### config.mk
export PLATFORM = asap7
export DESIGN_NAME = multicycle_control
export DESIGN_NICKNAME = d
export VERILOG_FILES = /design/src/rtl/riscv_ctrl_pkg.sv /design/src/rtl/multicycle_control.sv
export SDC_FILE = /design/constraint.sdc
export NUM_CORES = 1
export LEC_CHECK = 0
export ABC_AREA = 1
export CORE_MARGIN = 1
export CORE_UTILIZATION = 64
export CORNER = TC
export CTS_CLUSTER_DIAMETER = 30
export DETAILED_ROUTE_END_ITERATION = 8
export DONT_BUFFER_PORTS = 1
export GPL_TIMING_DRIVEN = 1
export PLACE_DENSITY = 0.86
export SLEW_MARGIN = 15
export SYNTH_ARGS = -nofsm -noshare
export SYNTH_HDL_FRONTEND = slang
export SYNTH_SLANG_ARGS = --single-unit
### constraint.sdc
# times in ps, capacitances in fF
create_clock -name clk -period 320 [get_ports clk]
set_input_delay 32 -clock clk [delete_from_list [all_inputs] [get_ports clk]]
set_output_delay 32 -clock clk [all_outputs]
set_load 1 [all_outputs]
### src/rtl/riscv_ctrl_pkg.sv
// Shared definitions for the multi-cycle RISC-V control path: FSM state
// encoding, the opcodes the control FSM recognises, the ALUOp classes
// understood by the ALU control decoder, and the ALU operand selects.
package riscv_ctrl_pkg;

    typedef enum logic [3:0] {
        S_FETCH  = 4'd0,
        S_DECODE = 4'd1,
        S_EXEC_R = 4'd2,
        S_EXEC_I = 4'd3,
        S_ALU_WB = 4'd4,
        S_ADDR   = 4'd5,
        S_MEM_RD = 4'd6,
        S_MEM_WB = 4'd7,
        S_MEM_WR = 4'd8,
        S_BRANCH = 4'd9,
        S_TRAP   = 4'd10
    } state_t;

    // Opcodes (instruction bits [6:0])
    localparam logic [6:0] OP_RTYPE  = 7'b0110011;
    localparam logic [6:0] OP_IMM    = 7'b0010011;
    localparam logic [6:0] OP_LOAD   = 7'b0000011;
    localparam logic [6:0] OP_STORE  = 7'b0100011;
    localparam logic [6:0] OP_BRANCH = 7'b1100011;

    // ALUOp classes shared with the ALU control decoder
    localparam logic [2:0] ALUOP_ADD   = 3'b000;
    localparam logic [2:0] ALUOP_SUB   = 3'b001;
    localparam logic [2:0] ALUOP_RTYPE = 3'b010;
    localparam logic [2:0] ALUOP_ORI   = 3'b011;

    // ALU operand selects
    localparam logic [1:0] SRC_A_PC    = 2'b00;
    localparam logic [1:0] SRC_A_OLDPC = 2'b01;
    localparam logic [1:0] SRC_A_RS1   = 2'b10;
    localparam logic [1:0] SRC_B_RS2   = 2'b00;
    localparam logic [1:0] SRC_B_FOUR  = 2'b01;
    localparam logic [1:0] SRC_B_IMM   = 2'b10;

    // Dispatch target after DECODE; anything unrecognised traps.
    function automatic state_t dispatch(input logic [6:0] op);
        state_t s;
        case (op)
            OP_RTYPE:           s = S_EXEC_R;
            OP_IMM:             s = S_EXEC_I;
            OP_LOAD, OP_STORE:  s = S_ADDR;
            OP_BRANCH:          s = S_BRANCH;
            default:            s = S_TRAP;
        endcase
        return s;
    endfunction

endpackage

### src/rtl/multicycle_control.sv
// Main control FSM for the multi-cycle RISC-V datapath. Sequences fetch,
// decode, execute, memory and write-back, and drives every datapath enable
// and select. Outputs are decoded from the current state, with pc_write /
// ir_write gated by mem_ready in FETCH and pc_write gated by alu_zero in
// BRANCH.
module multicycle_control
    import riscv_ctrl_pkg::*;
#(
    parameter int CNT_W = 32
) (
    input  logic             clk,
    input  logic             reset,
    input  logic [6:0]       opcode,
    input  logic             alu_zero,
    input  logic             mem_ready,
    output logic             pc_write,
    output logic             pc_source,
    output logic             ir_write,
    output logic             i_or_d,
    output logic             mem_read,
    output logic             mem_write,
    output logic             reg_write,
    output logic             mem_to_reg,
    output logic [1:0]       alu_src_a,
    output logic [1:0]       alu_src_b,
    output logic [2:0]       alu_op,
    output logic             illegal,
    output logic [3:0]       state,
    output logic [CNT_W-1:0] retired
);

    state_t           state_reg;
    state_t           state_next;
    state_t           out_state;
    logic [CNT_W-1:0] retired_reg;
    logic             retire;

    // While reset is held the outputs present a quiescent FETCH so that no
    // in-flight memory access or register write survives into the reset cycle.
    assign out_state = reset ? S_FETCH : state_reg;
    assign state     = out_state;
    assign retired   = retired_reg;

    // Final cycle of every instruction bumps the retired counter.
    always_comb begin
        retire = 1'b0;
        case (state_reg)
            S_ALU_WB, S_MEM_WB, S_BRANCH: retire = 1'b1;
            S_MEM_WR:                     retire = mem_ready;
            default:                      retire = 1'b0;
        endcase
    end

    // Next-state logic.
    always_comb begin
        state_next = state_reg;
        case (state_reg)
            S_FETCH:  state_next = mem_ready ? S_DECODE : S_FETCH;
            S_DECODE: state_next = dispatch(opcode);
            S_EXEC_R: state_next = S_ALU_WB;
            S_EXEC_I: state_next = S_ALU_WB;
            S_ALU_WB: state_next = S_FETCH;
            S_ADDR:   state_next = (opcode == OP_LOAD) ? S_MEM_RD : S_MEM_WR;
            S_MEM_RD: state_next = mem_ready ? S_MEM_WB : S_MEM_RD;
            S_MEM_WB: state_next = S_FETCH;
            S_MEM_WR: state_next = mem_ready ? S_FETCH : S_MEM_WR;
            S_BRANCH: state_next = S_FETCH;
            S_TRAP:   state_next = S_TRAP;
            default:  state_next = S_TRAP;
        endcase
    end

    // State register and retired-instruction counter.
    always_ff @(posedge clk) begin
        if (reset) begin
            state_reg   <= S_FETCH;
            retired_reg <= '0;
        end else begin
            state_reg <= state_next;
            if (retire) begin
                retired_reg <= retired_reg + CNT_W'(1);
            end
        end
    end

    // Output decode from the presented state.
    always_comb begin
        pc_write   = 1'b0;
        pc_source  = 1'b0;
        ir_write   = 1'b0;
        i_or_d     = 1'b0;
        mem_read   = 1'b0;
        mem_write  = 1'b0;
        reg_write  = 1'b0;
        mem_to_reg = 1'b0;
        alu_src_a  = SRC_A_PC;
        alu_src_b  = SRC_B_RS2;
        alu_op     = ALUOP_ADD;
        illegal    = 1'b0;
        case (out_state)
            S_FETCH: begin
                mem_read  = 1'b1;
                alu_src_b = SRC_B_FOUR;
                pc_write  = mem_ready & ~reset;
                ir_write  = mem_ready & ~reset;
            end
            S_DECODE: begin
                alu_src_a = SRC_A_OLDPC;
                alu_src_b = SRC_B_IMM;
            end
            S_EXEC_R: begin
                alu_src_a = SRC_A_RS1;
                alu_op    = ALUOP_RTYPE;
            end
            S_EXEC_I: begin
                alu_src_a = SRC_A_RS1;
                alu_src_b = SRC_B_IMM;
                alu_op    = ALUOP_ORI;
            end
            S_ALU_WB: begin
                reg_write = 1'b1;
            end
            S_ADDR: begin
                alu_src_a = SRC_A_RS1;
                alu_src_b = SRC_B_IMM;
            end
            S_MEM_RD: begin
                mem_read = 1'b1;
                i_or_d   = 1'b1;
            end
            S_MEM_WB: begin
                reg_write  = 1'b1;
                mem_to_reg = 1'b1;
            end
            S_MEM_WR: begin
                mem_write = 1'b1;
                i_or_d    = 1'b1;
            end
            S_BRANCH: begin
                alu_src_a = SRC_A_RS1;
                alu_op    = ALUOP_SUB;
                pc_source = 1'b1;
                pc_write  = ~alu_zero;
            end
            S_TRAP: begin
                illegal = 1'b1;
            end
            default: begin
                illegal = 1'b1;
            end
        endcase
    end

endmodule

# After elaboration in Yosys (flattened, before gate mapping)
# Index checks and enable logic that the tools add are counted.
[word_totals]
register_bits = 36
input_bits = 11
output_inout_bits = 52
word_cells = 60
[classes]
add_sub_neg = 1
eq_ne = 23
muxes = 20
bitwise = 3
n_reduce_logical = 11
[op_table]
columns = ["op", "count"]
rows = [
  ["$add 32x1->32 const B", 1],
  ["$eq 4x3->1 const B", 8],
  ["$pmux 4 s7", 1],
  ["$eq 4x2->1 const B", 4],
  ["$eq 4x4->1 const B", 4],
  ["$pmux 4 s4", 1],
  ["$eq 7x6->1 const B", 2],
  ["$mux 4", 3],
  ["$mux 1", 10],
  ["$reduce_or 10->1", 1],
  ["$reduce_or 2->1", 5],
  ["$eq 4x1->1 const B", 2],
  ["$logic_not 4->1", 2],
  ["$pmux 2 s2", 2],
  ["$eq 7x2->1 const B", 1],
  ["$eq 7x5->1 const B", 1],
  ["$eq 7x7->1 const B", 1],
  ["$pmux 2 s3", 1],
  ["$reduce_or 3->1", 2],
  ["$pmux 1 s2", 2],
  ["$reduce_or 4->1", 1],
  ["$not 1->1", 2],
  ["$and 1x1->1", 1],
]

# Depth between registers and ports, before layout
# Gate-level depths: netlist of run 1.
[depth]
depth_word = 4
mapped_depth = 9
ltp_nobuf = 9

# Worst setup path after synthesis of run 1
# No wires, ideal clock.
[synth_timing]
kind = "reg2reg"
from = "register state_reg[1]"
to = "register retired_reg[18], in the netlist retired[18]"
setup_time_ps = 20.9
arrival_ps = 246.9
required_ps = 299.1
path_slack_ps = 52.2
stages_incl_launch_ff = 8
path_buffers = 1
period_less_slack_ps = 267.8
cell_sequence = "DFFHQNx1 INVx2 AOI211x1 NOR2x2 BUFx4f NOR2x1 OAI21x1 AOI21x1"
[synth_between]
elab_chain_cells = 3
word_cells_on_any_way = 6
classes_between = "eq/ne: 4; mux: 1; reduce/logical: 1"
[synth_lines]
columns = ["element", "line_no", "rtl"]
rows = [
  ["from (decl)", "multicycle_control.sv:32", "state_t state_reg;"],
  ["from (signal assigned)", "multicycle_control.sv:79", "state_reg <= state_next;"],
  ["$eq 4x4->1 or $eq 4x3->1 (tied branches)", "multicycle_control.sv:47", "case (state_reg)"],
  ["$reduce_or 3->1 (no source line)", "n/a", ""],
  ["$pmux 1 s2 (*)", "multicycle_control.sv:47", ""],
  ["to (signal assigned)", "multicycle_control.sv:81", "retired_reg <= retired_reg + CNT_W'(1);"],
  ["to (decl)", "multicycle_control.sv:35", "logic [CNT_W-1:0] retired_reg;"],
]
# Mark *: on every way between the ends. The rest lies on a longest branch, timed or not.
# A chain may end at the register's enable or synchronous reset.

# Worst setup path in the final report of run 1
[layout_timing]
from = "register state_reg[2]"
to = "output port pc_write"
[layout_between]
elab_chain_cells = 3
word_cells_on_any_way = 4
classes_between = "eq/ne: 1; mux: 2; reduce/logical: 1"
[layout_lines]
columns = ["element", "line_no", "rtl"]
rows = [
  ["$mux 4 (*)", "multicycle_control.sv:40", "assign out_state = reset ? S_FETCH : state_reg;"],
  ["$eq 4x4->1 or $logic_not 4->1 (tied branches)", "multicycle_control.sv:100", "case (out_state)"],
  ["$pmux 1 s2 (*)", "multicycle_control.sv:100", ""],
  ["to (decl)", "multicycle_control.sv:16", "output logic pc_write,"],
]
# Marked as above.

==> results of run 1 <==
==> cells in the final DEF (no fill, tap or decap) <==
cell and n:
INVx5 1, AO21x1 8, NOR2x2 7, BUFx4f 1, BUFx24 1, AOI211x1 3, BUFx3 4, AND4x1 2
BUFx6f 2, OR2x2 2, NOR2x1 67, OA21x2 7, INVx2 1, BUFx2 11, AND3x4 1, NOR3x1 12
OR4x1 1, XOR2x2 1, INVx1 56, AND4x2 2, AOI22x1 1, OAI21x1 24, AOI21x1 23, INVx3 1
TIELOx1 1, DFFHQNx1 36, NAND2x2 3, NAND2x1 62, AND3x1 13, OR3x1 6, AND2x2 13, NAND3x1 4
==> layout make-up <==
cell class              instances  area, um^2  area share
multi-input cells             262       26.75      0.6127
repair buffers                 11       1.006     0.02304
flip-flops and latches         36       10.50      0.2404
inverters                      59       2.683     0.06144
clock buffers                   8      0.9914     0.02270
well taps                      58       1.691     0.03873
tie cells                       1     0.04374    0.001002
==> worst max-delay path, cell delays in order (launching register included) <==
cell,delay (ps)
DFFHQNx1,82
AND2x2,42
AND3x1,36
AND3x1,35
AO21x1,22
==> power by group <==
part	internal, mW	switching, mW
clock network	0.0555	0.0461
registers	0.134	0.00175
logic	0.0127	0.0250
total	0.203	0.0728
==> through the flow <==
| stage | power (mW) | utilization | hold WS [ps] |
|---|---|---|---|
| floorplan | 0.1770 | - | 49.53 |
| global placement | 0.1772 | 0.6761 | 29.59 |
| detailed placement | 0.1778 | 0.6761 | 29.56 |
| CTS | 0.2761 | 0.6978 | 3.798 |
| global route | 0.2817 | 0.6978 | 1.419 |
| finish | 0.2755 | 0.6978 | 3.924 |
==> what timing repair did <==
item | in CTS | in global routing
hold buffers | 5 | 0
endpoints found under the setup margin | 0 | 0
endpoints found under the hold margin | 14 | 0
==> kinds of logic (layout without fill, tap and decap cells) <==
family                 after synthesis  in the layout
flip-flops                          36             36
buffers and inverters               76             78
AO/OA/AOI/OAI                       66             66
AND/OR/NAND/NOR                    195            195
other                                1              1
XOR/XNOR                             1              1
==> worst max path at each step <==
stage | start | endpoint | slack (ps) | depth (start not counted)
global placement | state_reg[2] | retired[31] | 34 | 7
detailed placement | state_reg[2] | retired[31] | 26 | 7
CTS | state_reg[2] | pc_write | 17 | 4
global route | state_reg[2] | pc_write | 6 | 4
finish | state_reg[2] | pc_write | 17 | 4
floorplan | state_reg[1] | retired[18] | 52 | 7
==> layer usage <==
metal  GRT usage  vias to the layer above  wire, um
M6             0                        0         0
M1             -                     1164         -
M4       0.04298                       42        89
M5       0.02620                        0        35
M2        0.1852                     1513       267
M7             0                        -         0
M3        0.2090                      177       378
==> impl_metrics.tcl, run 1 <==
set metrics [dict create \
    hp-class "input pin to flop" \
    coreArea_um2 62.58 \
    worstSetupPathType "flop to output pin" \
    die_area_um2 101.2 \
    synth_area_um2 41.60 \
    fmax_mhz 3298 \
    yosys_register_bits 36 \
    power.leakage_nw 34.51 \
    synth-adder-area-share 0 \
    ys.flop_type "DFFHQNx1" \
    drtPass1Iterations 2 \
    fp.dieW_um 10.06 \
    grt_pass1_vias 2793 \
    final_cell_count_no_fill 435 \
    vdd_drop_max_v 0.001932 \
    diodes 0 \
    ys_top_cells_by_count "NOR2x1, NAND2x1, INVx1" \
    gp_congestion 0.5728 \
    clk_path_buf_depth 2 \
    syn-num-nets 386 \
    synth-compound-area-share 0.1819 \
    post_cts_resized 0 \
    initial_utilization 0.6647 \
    drcViolationCount 0 \
    rr_startpoint "state_reg[3]" \
    synth_comb_area_leader "simple AND/OR/NAND/NOR gates" \
    p_per_area_nw_per_um2 6309 \
    holdPathEnd "state_reg[0]" \
    numClockSinks 36 \
    hold_path.startpoint "opcode[4]" \
    rsz0062_at_grt "false" \
    largest_reg_flops 32 \
    ios 63 \
    drtIter0Drc 31 \
    layout-drive-gt1-share 0.1538 \
    nFillCells 364 \
    synthDistinctLibCells 31 \
    slew_viol_final 0 \
    place_area_um2 42.31 \
    synthSimpleGateAreaFrac 0.4574 \
    postCtsSetupBuffers 0 \
    dpl.hpwl_um 631.5 \
    grt_first_pass_wirelength_um 1243 \
    cts-root-buf "BUFx2" \
    critPathMaxFanout 6 \
    yosysSeqAreaShare 0.2524 \
    area_growth_pct 4.977 \
    routedWlPerCell_um 1.772 \
    clkSlewWorstSetupHoldPaths_ps 34 \
    drt_wl_total_um 771 \
    cts_tree "built" \
    maxCapViolations 0 \
    clk_latency_ps 54 \
    start_kind "flop" \
    timing.slew.headroom 0.6702 \
    vias 2896 \
    status "completed" \
    synth_top_area_share 0.2524 \
    yosysMostFrequentCell "NOR2x1" \
    nets 387 \
    tightest_slew_ps 105.5 \
    worst_slack_ps 16.79 \
    hold_violations 0 \
    via_per_inst 6.657 \
    min_path_cells 3 \
    grt_max_degree 19 \
    htreeDepth 2 \
    synthXorXnorAreaFrac 0.003856 \
    arrival_ps 271 \
    syn_area_per_cell_um2 0.1109 \
    finalSetupTns_ps 0 \
    synth_top_area_cell "DFFHQNx1" \
    grtUsageTotal 0.09577 \
    fin_crit_sh 0.9475 \
    required_ps 288 \
    grt_overflow 0 \
    postRouteAntennaNets 0 \
    num_rows 29 \
    async_flop_share 0 \
    dp_worst_setup_slack_ps 26.48 \
    chipHeight_um 10.06 \
    synth.top_cells.by_area "DFFHQNx1, NOR2x1, NAND2x1" \
    synthCells 375 \
    io_buffers 0 \
    fin_area_um2 43.67 \
    ys_warn_count 1 \
    cts_made_buffers 5 \
    period_needed_ps 303.2 \
    rrSetupSlack_ps 25 \
    skew_ps 6.855 \
    finalSetupViolations 0 \
    dp_cells 422 \
    r2r_cells 8 \
    timing.rr.end "retired[22]" \
    end_kind "output pin" \
]
(Power assumes the default switching activity.)
==> run 2: changes to the inputs <==
--- a/config.mk
+++ b/config.mk
@@ -5,15 +5,15 @@
 export SDC_FILE = /design/constraint.sdc
 export NUM_CORES = 1
 export LEC_CHECK = 0
-export ABC_AREA = 1
+export CAP_MARGIN = 20
 export CORE_MARGIN = 1
-export CORE_UTILIZATION = 64
+export CORE_UTILIZATION = 63
 export CORNER = TC
 export CTS_CLUSTER_DIAMETER = 30
 export DETAILED_ROUTE_END_ITERATION = 8
 export DONT_BUFFER_PORTS = 1
 export GPL_TIMING_DRIVEN = 1
-export PLACE_DENSITY = 0.86
+export PLACE_DENSITY = 0.85
 export SLEW_MARGIN = 15
 export SYNTH_ARGS = -nofsm -noshare
 export SYNTH_HDL_FRONTEND = slang
==> impl_metrics.tcl, run 2 <==
set metrics [dict create \
    post_cts_resized 0 \
    yosysMostFrequentCell "INVx1" \
    routedWlPerCell_um 1.798 \
    period_needed_ps 309.4 \
    synth.top_cells.by_area "DFFHQNx1, XNOR2x2, OR4x1" \
    yosys_register_bits 36 \
    fp.dieW_um 9.044 \
    worst_slack_ps 10.61 \
    critPathMaxFanout 7 \
    clkPwrFrac 0.296 \
    ios 63 \
    dpl.hpwl_um 465.2 \
    die_area_um2 81.79 \
    cts_made_buffers 5 \
    clkSlewWorstSetupHoldPaths_ps 33 \
    grtUsageTotal 0.09376 \
    grt_first_pass_wirelength_um 967 \
    clk_path_buf_depth 2 \
    arrival_ps 350 \
    synth_top_area_share 0.3358 \
    gp_congestion 0.5505 \
    coreArea_um2 47.02 \
    wl_m4_um 81 \
    synthSimpleGateAreaFrac 0.3465 \
    power.leakage_nw 34.32 \
    skew_ps 4.353 \
    postCtsSetupBuffers 0 \
    chipHeight_um 9.044 \
    grt_overflow 0 \
    syn_area_per_cell_um2 0.1189 \
    ys_warn_count 1 \
    synthCells 263 \
    clk_latency_ps 51 \
    async_flop_share 0 \
    drtIter0Drc 35 \
    htreeDepth 2 \
    cpMaxStageDelayCell "DFFHQNx1" \
    drt-m2-wl_um 204 \
    synth-compound-area-share 0.1287 \
    synth_top_area_cell "DFFHQNx1" \
    diodes 0 \
    synth_comb_area_leader "simple AND/OR/NAND/NOR gates" \
    via_per_inst 7.092 \
    dp_worst_setup_slack_ps 12.86 \
    synth_area_um2 31.26 \
    drt_wl_total_um 606 \
    grt_max_degree 26 \
    maxCapViolations 0 \
    drtPass1Iterations 4 \
    cts_tree "built" \
    place_area_um2 33.68 \
    worstSetupPathType "flop to flop" \
    drcViolationCount 0 \
    fin_crit_sh 0.9669 \
    cts-root-buf "BUFx2" \
    slew_viol_final 0 \
    status "completed" \
    timing.slew.headroom 0.7297 \
    postRouteAntennaNets 0 \
    slowest_delay_ps 68 \
    fmax_mhz 3232 \
    finalPower_mw 0.2363 \
    required_ps 360 \
    vdd_drop_max_v 0.001976 \
    synthDistinctLibCells 33 \
    end_kind "flop" \
    ys_top_cells_by_count "INVx1, DFFHQNx1, AND2x2, OR3x1, OR4x1" \
    num_rows 25 \
    start_kind "flop" \
    final_common_cell "INVx1" \
    initial_utilization 0.6648 \
    crit_path_frequent_cell "OR5x1" \
    grt_pass1_vias 2231 \
    nets 297 \
    hp-class "input pin to flop" \
    synthXorXnorAreaFrac 0.09375 \
    largest_reg_flops 32 \
    finish.utilization 0.7405 \
    vias 2390 \
    p_sw_mw 0.05981 \
    nFillCells 230 \
    p_int_mw 0.1764 \
    finalSetupViolations 0 \
    comb_power_share 0.130 \
    synth-adder-area-share 0 \
    min_path_cells 3 \
    area_growth_pct 11.38 \
    route.m3.wl_um 291 \
    p_per_area_nw_per_um2 6786 \
    yosysSeqAreaShare 0.3358 \
    r2r_cells 6 \
    critical_path.cell_chain "OR4x2 > OR5x1 > AO21x2 > OR5x1 > XNOR2x1 > AND2x4" \
    ys.flop_type "DFFHQNx1" \
    syn-num-nets 274 \
    layout-drive-gt1-share 0.3310 \
    io_buffers 0 \
    rsz0062_at_grt "false" \
    swShare 0.2531 \
    hold_buffers 6 \
    numClockSinks 36 \
    p_seq_frac 0.574 \
    final_cell_mix "INVx1, DFFHQNx1, BUFx3, AND2x2, OR3x1" \
    fin_area_um2 34.82 \
    finalSetupTns_ps 0 \
    tightest_slew_ps 86.48 \
    hold_violations 0 \
]
-- run 2: cell types whose count changed after synthesis, moves of 6 or more --
cell     change
AND2x2       +8
AOI21x1     -22
INVx1       -11
NAND2x1     -57
NOR2x1      -57
NOR2x2       -7
NOR3x1      -11
OA211x2      +6
OA21x2       -6
OAI21x1     -14
OR3x1       +15
OR4x1       +19
OR5x1        +6
XNOR2x2     +14
-- run 2: cell families (layout without fill, tap and decap cells) --
group,after synthesis,count (layout)
AOI/OAI and AO/OA,35,35
buffers and inverters,58,82
DFF,36,36
and+or+nand+nor,115,115
xor gates and xnor gates,18,18
other,1,1
-- run 2: cell type report --
class | count | area (um^2) | share of cell area
tie | 1 | 0.04374 | 0.001256
clock buffer | 8 | 0.6269 | 0.01801
sequential | 36 | 10.50 | 0.3015
timing repair buffer | 29 | 2.435 | 0.06993
tap | 50 | 1.458 | 0.04188
inverter | 45 | 1.968 | 0.05653
multi-input combinational | 168 | 17.79 | 0.5109
-- run 2: per-layer routing --
metal | part of all wire | global-route usage
M3 | 0.48 | 0.1986
M7 | 0 | 0
M4 | 0.13 | 0.05260
M5 | 0.048 | 0.02454
M6 | 0 | 0
M2 | 0.34 | 0.1795
-- run 2: power groups by stage --
stage / logic [mW] / registers [mW] / clock network (mW)
2_1_floorplan: 0.0259 / 0.142 / 0
3_3_place_gp: 0.0291 / 0.142 / 0
3_5_place_dp: 0.0291 / 0.142 / 0
4_1_cts: 0.0303 / 0.136 / 0.0699
5_1_grt: 0.0320 / 0.136 / 0.0740
6_report: 0.0307 / 0.136 / 0.0699
-- run 2: final timing paths --
check                       to  slack, ps        start
hold reg to reg    retired[31]         69  retired[31]
hold / removal    state_reg[2]          3    opcode[5]
setup / recovery   retired[29]         11   retired[6]
setup reg to reg   retired[29]         11   retired[6]
-- run 2: stage by stage --
| step | hold WS [ps] | std cells |
|---|---|---|
| 2_1_floorplan | 54.89 | 263 |
| 3_3_place_gp | 28.33 | 322 |
| 3_5_place_dp | 28.53 | 322 |
| 4_1_cts | 0.3283 | 336 |
| 5_1_grt | 1.595 | 337 |
| 6_report | 2.640 | 337 |
-- run 2: worst max-delay path, delay by kind of cell (launching register included) --
family / cells / cell delay (ps)
and+or+nand+nor: 4 / 176
xor gates and xnor gates: 1 / 16
AOI/OAI and AO/OA: 1 / 37
DFF: 1 / 68
==> run 3: changes to the inputs <==
==> constraint.sdc (replaced) <==
# times in ps, capacitances in fF
create_clock -name clk -period 290 [get_ports clk]
set_input_delay 29 -clock clk [delete_from_list [all_inputs] [get_ports clk]]
set_output_delay 29 -clock clk [all_outputs]
set_load 1 [all_outputs]
==> impl_metrics.tcl, run 3 (same netlist as run 2, synthesis figures left out) <==
set metrics [dict create \
    htreeDepth 2 \
    grt_pass1_vias 2410 \
    final_cell_mix "BUFx3, INVx1, DFFHQNx1, OR3x1, OR4x1" \
    crit_path_frequent_cell "OR5x1" \
    finalSetupViolations 1 \
    finalPower_mw 0.2714 \
    skew_ps 5.128 \
    timing.slew.headroom 0.7636 \
    period_needed_ps 290.6 \
    vias 2574 \
    clk_latency_ps 53 \
    finish.utilization 0.8006 \
    slowest_delay_ps 68 \
    routedWlPerCell_um 1.915 \
    ios 63 \
    drt-m2-wl_um 225 \
    die_area_um2 81.79 \
    cp_num_buf_inv 0 \
    critPathMaxFanout 6 \
    drt_wl_total_um 695 \
    power.leakage_nw 40.85 \
    diodes 0 \
    cpMaxStageDelayCell "DFFHQNx1" \
    cts_made_buffers 5 \
    clk_path_buf_depth 2 \
    fin_crit_sh 1.002 \
    drtPass1Iterations 4 \
    layout-drive-gt1-share 0.3962 \
    final_common_cell "BUFx3" \
    cts-root-buf "BUFx2" \
    start_kind "flop" \
    grt_first_pass_wirelength_um 1082 \
    tightest_slew_ps 75.65 \
    chipHeight_um 9.044 \
    drcViolationCount 0 \
    slew_viol_final 0 \
    nets 324 \
    numClockSinks 36 \
    drtIter0Drc 47 \
    fmax_mhz 3441 \
    initial_utilization 0.6648 \
    p_per_area_nw_per_um2 7211 \
    required_ps 332 \
    coreArea_um2 47.02 \
    fp.dieW_um 9.044 \
    status "finished, violations left" \
    route.m3.wl_um 331 \
    grtUsageTotal 0.1051 \
    worst_slack_ps -0.5755 \
    hp-class "input pin to flop" \
    critical_path.cell_chain "OR4x1 > OR5x1 > AO21x2 > OR5x1 > XNOR2x1 > AND2x4" \
    vdd_drop_max_v 0.001819 \
    postRouteAntennaNets 0 \
    end_kind "flop" \
    io_buffers 0 \
    hold_violations 0 \
    arrival_ps 333 \
    num_rows 25 \
    crit_family "simple AND/OR/NAND/NOR gates" \
    clkSlewWorstSetupHoldPaths_ps 33 \
    dp_worst_setup_slack_ps -9.552 \
    worstSetupPathType "flop to flop" \
    cts_tree "built" \
    largest_reg_flops 32 \
    gp_congestion 0.5599 \
    via_per_inst 7.091 \
    rsz0062_at_grt "true" \
    violations "setup timing" \
    maxCapViolations 0 \
    area_growth_pct 20.43 \
    grt_max_degree 32 \
    wl_m4_um 107 \
    dpl.hpwl_um 483 \
    grt_overflow 0 \
]
run 3: cell count changes in the layout (fill, tap and decap cells not counted):
cell | previous run | this run
AND2x4 | 1 | 3
NOR3x1 | 1 | 0
BUFx6f | 0 | 3
BUFx10 | 0 | 1
AND2x2 | 21 | 19
AND3x2 | 2 | 3
NOR3x2 | 0 | 1
AO21x2 | 1 | 2
AND3x1 | 17 | 16
BUFx4f | 1 | 0
BUFx3 | 22 | 46
BUFx2 | 14 | 13
AO21x1 | 12 | 11
run 3: worst paths after layout:
| check | startpoint | end | slack, ps | depth (start not counted) |
|---|---|---|---|---|
| worst max-delay path | retired[9] | retired[29] | -0.6 | 6 |
| worst min-delay path | opcode[6] | state_reg[1] | 4 | 3 |
| worst max register to register | retired[9] | retired[29] | -0.6 | 6 |
| worst min register to register | retired[31] | retired[31] | 70 | 2 |
run 3: area by class of cell:
| type | count | area [um^2] |
|---|---|---|
| multi-input cells | 168 | 18.06 |
| inverters | 45 | 1.968 |
| well taps | 50 | 1.458 |
| flip-flops and latches | 36 | 10.50 |
| tie cells | 1 | 0.04374 |
| repair buffers | 56 | 4.972 |
| fillers | 217 | 9.375 |
| clock buffers | 7 | 0.6415 |
run 3: worst reg2reg max path, stage delays in order, from the launching register on:
cell      delay [ps]
DFFHQNx1          68
OR4x1             43
OR5x1             48
AO21x2            36
OR5x1             50
XNOR2x1           16
AND2x4            21
run 3: per-layer routing:
layer,vias to the layer above,GRT usage,part of all wire
M1,979,-,-
M2,1319,0.2130,0.32
M3,231,0.2127,0.48
M4,45,0.05677,0.15
M5,0,0.02944,0.045
M6,0,0,0
M7,-,0,0
run 3: power breakdown:
| part | internal [mW] | total (mW) | leakage (nW) | switching [mW] |
|---|---|---|---|---|
| logic | 0.0198 | 0.0390 | 32.2 | 0.0192 |
| registers | 0.148 | 0.150 | 7.89 | 0.00148 |
| clock network | 0.0354 | 0.0826 | 0.716 | 0.0472 |
| total | 0.203 | 0.271 | 40.8 | 0.0679 |
run 3: metrics by stage:
stage                     instance area, um^2  TNS (ps)  std cells  hold slack [ps]
final                                   37.65   -0.5755        363            4.475
after global routing                    37.65    -14.22        363            1.294
after CTS                               36.81   -0.3010        357           0.7211
after detailed placement                34.82    -62.69        335            25.13
after global placement                  34.82    -23.25        335            25.03
after floorplan                         31.27    -88.46        263            51.89
run 3: timing repair:
item / CTS / global route
setup endpoints to repair: 12 / 11
gates resized for setup: 4 / 5
pin swaps: 6 / 20
hold endpoints to repair: 5 / 0
hold buffers: 8 / 0
setup buffers: 7 / 7
